==> src/rtl/dbus_arbiter.sv <==
// Two-master AHB-Lite data-bus arbiter: combinational address grant, data phase steered by the registered owner.
// No added latency; a denied owner's completion waits in a one-entry buffer and is returned on its next grant.
module dbus_arbiter (
  input  logic        s_clk_i,
  input  logic        s_reset_i,
  input  logic [31:0] s_m0_haddr_i,
  input  logic [31:0] s_m0_hwdata_i,
  input  logic [2:0]  s_m0_hsize_i,
  input  logic [1:0]  s_m0_htrans_i,
  input  logic        s_m0_hwrite_i,
  input  logic [5:0]  s_m0_hparity_i,
  input  logic [6:0]  s_m0_hwdcheck_i,
  input  logic        s_m0_hmastlock_i,
  output logic        s_m0_hready_o,
  output logic        s_m0_hresp_o,
  output logic [31:0] s_m0_hrdata_o,
  output logic [6:0]  s_m0_hrdcheck_o,
  input  logic [31:0] s_m1_haddr_i,
  input  logic [31:0] s_m1_hwdata_i,
  input  logic [2:0]  s_m1_hsize_i,
  input  logic [1:0]  s_m1_htrans_i,
  input  logic        s_m1_hwrite_i,
  input  logic [5:0]  s_m1_hparity_i,
  input  logic [6:0]  s_m1_hwdcheck_i,
  output logic        s_m1_hready_o,
  output logic        s_m1_hresp_o,
  output logic [31:0] s_m1_hrdata_o,
  output logic [6:0]  s_m1_hrdcheck_o,
  output logic [31:0] s_haddr_o,
  output logic [31:0] s_hwdata_o,
  output logic [2:0]  s_hsize_o,
  output logic [1:0]  s_htrans_o,
  output logic        s_hwrite_o,
  output logic [5:0]  s_hparity_o,
  output logic [6:0]  s_hwdcheck_o,
  input  logic        s_hready_i,
  input  logic        s_hresp_i,
  input  logic [31:0] s_hrdata_i,
  input  logic [6:0]  s_hrdcheck_i
);
  typedef struct packed {
    logic [31:0] rdata;
    logic [6:0]  rdcheck;
    logic        resp;
  } rsp_t;

  logic [1:0] req;
  logic       gnt_vld;
  logic       gnt_id;
  logic [1:0] gnt_oh;
  logic       grant_r_vld;
  logic       grant_r_id;
  logic       hold_r;
  logic       lock_r;
  logic       last_r;
  logic       dp_vld;
  logic       dp_id;
  logic [1:0] dp_oh;
  logic [1:0] pend;
  logic [1:0] cap;
  logic [1:0] hready_v;
  rsp_t       bus_rsp;
  rsp_t [1:0] rsp_buf;
  rsp_t [1:0] view;

  assign req     = {s_m1_htrans_i[1], s_m0_htrans_i[1]};
  assign bus_rsp = {s_hrdata_i, s_hrdcheck_i, s_hresp_i};

  // Reset forces no grant so the bus goes IDLE at once rather than at the next edge.
  always_comb begin
    gnt_vld = 1'b0;
    gnt_id  = 1'b0;
    if (!s_reset_i) begin
      if (hold_r) begin
        gnt_vld = grant_r_vld;
        gnt_id  = grant_r_id;
      end else if (lock_r) begin
        gnt_vld = req[0];
      end else if (&req) begin
        gnt_vld = 1'b1;
        gnt_id  = ~last_r;
      end else if (|req) begin
        gnt_vld = 1'b1;
        gnt_id  = req[1];
      end
    end
  end

  assign gnt_oh = {gnt_vld & gnt_id, gnt_vld & ~gnt_id};
  assign dp_oh  = {dp_vld & dp_id, dp_vld & ~dp_id};

  always_comb begin
    s_haddr_o   = '0;
    s_hsize_o   = '0;
    s_htrans_o  = '0;
    s_hwrite_o  = 1'b0;
    s_hparity_o = '0;
    if (gnt_oh[0]) begin
      s_haddr_o   = s_m0_haddr_i;
      s_hsize_o   = s_m0_hsize_i;
      s_htrans_o  = s_m0_htrans_i;
      s_hwrite_o  = s_m0_hwrite_i;
      s_hparity_o = s_m0_hparity_i;
    end else if (gnt_oh[1]) begin
      s_haddr_o   = s_m1_haddr_i;
      s_hsize_o   = s_m1_hsize_i;
      s_htrans_o  = s_m1_htrans_i;
      s_hwrite_o  = s_m1_hwrite_i;
      s_hparity_o = s_m1_hparity_i;
    end
  end

  always_comb begin
    s_hwdata_o   = '0;
    s_hwdcheck_o = '0;
    if (dp_oh[0]) begin
      s_hwdata_o   = s_m0_hwdata_i;
      s_hwdcheck_o = s_m0_hwdcheck_i;
    end else if (dp_oh[1]) begin
      s_hwdata_o   = s_m1_hwdata_i;
      s_hwdcheck_o = s_m1_hwdcheck_i;
    end
  end

  // A completing owner that is still requesting but lost the grant must park its response.
  always_comb begin
    hready_v = '0;
    cap      = '0;
    view     = {bus_rsp, bus_rsp};
    for (int n = 0; n < 2; n++) begin
      if (pend[n]) begin
        hready_v[n] = s_hready_i & gnt_oh[n];
        view[n]     = rsp_buf[n];
      end else if (dp_oh[n]) begin
        hready_v[n] = s_hready_i & (gnt_oh[n] | ~req[n]);
        cap[n]      = s_hready_i & req[n] & ~gnt_oh[n];
      end else begin
        hready_v[n]  = ~req[n] | (gnt_oh[n] & s_hready_i);
        view[n].resp = 1'b0;
      end
    end
  end

  always_ff @(posedge s_clk_i or posedge s_reset_i) begin
    if (s_reset_i) begin
      grant_r_vld <= 1'b0;
      grant_r_id  <= 1'b0;
      hold_r      <= 1'b0;
      dp_vld      <= 1'b0;
      dp_id       <= 1'b0;
      lock_r      <= 1'b0;
      last_r      <= 1'b1;
      pend        <= '0;
      rsp_buf     <= '0;
    end else begin
      grant_r_vld <= gnt_vld;
      grant_r_id  <= gnt_id;
      hold_r      <= ~s_hready_i;
      if (s_hready_i) begin
        dp_vld <= gnt_vld;
        dp_id  <= gnt_id;
        if (gnt_vld) last_r <= gnt_id;
        if (gnt_oh[0]) lock_r <= s_m0_hmastlock_i;
        else           lock_r <= 1'b0;
      end
      for (int n = 0; n < 2; n++) begin
        if (cap[n]) begin
          rsp_buf[n] <= bus_rsp;
          pend[n]    <= 1'b1;
        end else if (pend[n] && hready_v[n]) begin
          pend[n] <= 1'b0;
        end
      end
    end
  end

  assign s_m0_hready_o   = hready_v[0];
  assign s_m0_hresp_o    = view[0].resp;
  assign s_m0_hrdata_o   = view[0].rdata;
  assign s_m0_hrdcheck_o = view[0].rdcheck;
  assign s_m1_hready_o   = hready_v[1];
  assign s_m1_hresp_o    = view[1].resp;
  assign s_m1_hrdata_o   = view[1].rdata;
  assign s_m1_hrdcheck_o = view[1].rdcheck;
endmodule

==> config.mk <==
export PLATFORM = asap7
export DESIGN_NAME = dbus_arbiter
export DESIGN_NICKNAME = d
export VERILOG_FILES = /design/src/rtl/dbus_arbiter.sv
export SDC_FILE = /design/constraint.sdc
export NUM_CORES = 1
export LEC_CHECK = 0
export BUFFER_PORTS_ARGS = -buffer_cell BUFx2_ASAP7_75t_R
export CORE_ASPECT_RATIO = 0.5
export CORE_UTILIZATION = 40
export CORNER = BC
export CTS_BUF_LIST = BUFx8_ASAP7_75t_R
export CTS_CLUSTER_SIZE = 8
export DETAILED_ROUTE_END_ITERATION = 7
export GPL_ROUTABILITY_DRIVEN = 1
export GPL_TIMING_DRIVEN = 0
export HOLD_SLACK_MARGIN = 3.0
export PLACE_DENSITY = 0.71
export SYNTH_ARGS = -nofsm -noshare
export SYNTH_HDL_FRONTEND = slang
export SYNTH_SLANG_ARGS = --single-unit
==> constraint.sdc <==
# times in ps, capacitances in fF
create_clock -name s_clk_i -period 895 [get_ports s_clk_i]
set_clock_uncertainty 5 [all_clocks]
set_input_delay 179 -clock s_clk_i [delete_from_list [all_inputs] [get_ports s_clk_i]]
set_output_delay 179 -clock s_clk_i [all_outputs]
set_load 0.5 [all_outputs]
==> impl_metrics.ini <==
[run_status]
status = completed

[setup_path]
cpPeakStageDelay_ps = 31
start_kind = input pin
crit_arrival_ps = 348
crit_path_end_kind = output pin
r2r_slack_ps = 672
cp_common_cell = BUFx2
path_buf_inv = 4
worst-r2r-cell-count = 6
reg2reg_from = dp_vld
path_cells = BUFx2 -> AND2x4 -> OA211x2 -> OR2x4 -> BUFx6f -> BUFx3 -> AND2x2 -> OA21x2 -> BUFx2
r2r_end = rsp_buf[20]
crit_type = input pin to output pin
path_depth = 9
cp_top_family = buffers and inverters
crit_slowest_cell = OA211x2
crit_required_ps = 711
cp_max_fo = 10

[finish]
fillers = 1419
drive_gt1_share_pct = 61.42
syn_to_final_growth_pct = 35.35
multi_input_area_sq_um = 56.26
final_area_sq_um = 137.7
final_nets = 1578
regArea_sq_um = 33.74
antenna_cells = 0

[routing]
vias = 9663
drt_iter0_markers = 153
via_per_inst = 6.650
drc = 0
ant_nets = 0
wl_per_cell_um = 2.132
first_pass_iters = 4
routed_wl_um = 3098

[synthesis]
ys_seq_area_share_pct = 33.16
synth_area_leaders = DFFASRHQNx1, OA21x2, AND2x2
synthTopCellsByCount = OA21x2, AND2x2, INVx1
synthDistinctLibCells = 26
syn_area_sq_um = 101.7
synthAdderAreaFrac_pct = 0
synth_top_flop_cell = DFFASRHQNx1
yosys_warnings = 1
async_flop_share_pct = 100.0
post-synth-top-count-cell = OA21x2
synth_comb_area_leader = compound AO/OA/AOI/OAI gates
yosys.area_share.simple_pct = 26.53
synth_xor_area_share_pct = 0
syn_inst = 893
synth_area_leader_cell = DFFASRHQNx1
syn_avg_cell_area_sq_um = 0.1139
ys_ff_latch = 89
synth-compound-area-share_pct = 28.78
synth_top_cell_area_share_pct = 33.16

[power_and_ir_drop]
p_leak_nw = 81.86
p_per_area_mw_per_mm2 = 5430
vdd.ir_drop.worst_mv = 1.641

[timing]
min_period_over_period_pct = 59.41
setup_ws_ps = 363.3
fmax_mhz = 1881
maxSlewHeadroom_pct = 62.82
rsz0062_at_grt = false
setup_viol_count_final = 0
whs_ps = 39.64
hold_viol = 0
finalSetupTns_ps = 0
drv_slew = 0
worstMarginPinSlew_ps = 119.0
finalCriticalPeriod_ps = 531.7

[clocking]
clockBufferDepth = 2
postCtsSetupBuffers = 0
hold_buffers = 0
cts-buffers-inserted = 9
tritoncts = built
ctsResizeCount = 0
clock-sinks = 89
h-tree-depth = 3
clock_latency_ps = 41
root_buffer = BUFx8
clk_pin_slew_ps = 13

[die]
initial_core_util_pct = 40.81
dieHeight_um = 13.28
rows = 41
die_w_um = 24.55
core_sq_um = 249.3
dieArea_sq_um = 326.0
io_pins = 375

[place]
place_congestion = 0.5802
portBuffers = 374
post_dp_cell_area_sq_um = 135.9
dp_slack_ps = 364.4
dp_hpwl_um = 2524

[global_route]
grt_max_degree = 37
grt_pass1_wl_um = 4786
first_global_vias = 9621
grt.total_usage_pct = 11.28
grt.overflow.total = 0

[hold_path]
whs_endpoint = dp_vld
min_path_cells = 1
hp-class = register to register
hp-start = dp_vld

[job]
cap_violations = 0
routing by layer:
layer	global-route usage [%]	up-vias	routed length, um
M7	0	-	0
M6	0.1667	0	5
M5	5.556	4	260
M4	5.519	280	382
M3	22.00	732	1416
M2	22.57	4946	1034
M1	-	3701	-
stage by stage:
step	util (%)	cells	power [mW]
after floorplan	-	981	0.5288
after global placement	54.26	1437	0.6490
after detailed placement	54.52	1439	0.6528
after CTS	55.24	1453	0.7496
after global routing	55.24	1453	0.7735
final	55.24	1453	0.7477
state kept, by name, summed over array words and instances (netlist names):
signal       count
dp_id            1
dp_vld           1
grant_r_id       1
grant_r_vld      1
hold_r           1
last_r           1
lock_r           1
pend             2
rsp_buf         80
worst max-delay path by stage:
stage / start / end / slack, ps
after floorplan: s_m1_htrans_i[1] / s_haddr_o[14] / 402
after global placement: s_m1_htrans_i[1] / s_haddr_o[18] / 365
after detailed placement: s_m1_htrans_i[1] / s_haddr_o[15] / 364
after CTS: s_m1_htrans_i[1] / s_haddr_o[15] / 364
after global routing: s_m1_htrans_i[1] / s_haddr_o[15] / 359
final: s_m1_htrans_i[1] / s_haddr_o[15] / 363
power breakdown:
part           leakage, nW  switching [mW]  total (mW)  internal (mW)
sequential            10.3          0.0161       0.227          0.211
combinational         70.1           0.182       0.424          0.242
clock                 1.47          0.0505      0.0974         0.0469
layout by cell type, fill, tap and decap left out, drive strengths merged:
cell,instances
OA211,3
AOI21,1
AO21,83
INV,136
OA21,204
NAND2,80
OR4,1
OA22,1
AO32,4
DFFASRHQN,89
BUF,455
OR2,1
TIEHI,89
AND4,2
OR3,43
AND3,1
NOR2,4
OAI21,1
OR5,1
AND2,172
cell type report:
type,instances,area share [%]
buffer,70,4.330
clock buffer,9,1.143
clock inverter,5,0.1694
inverter,131,4.172
multi-input combinational,602,40.86
sequential,89,24.50
tap,82,1.736
tie,89,2.827
timing repair buffer,376,20.26
cells by family (layout without fill, tap and decap cells):
logic type | count (synthesis) | after routing
other cells | 1 | 89
simple gates | 305 | 305
compound gates | 297 | 297
flops | 89 | 89
buf+inv | 201 | 591
Power figures use the tool's default switching activity.
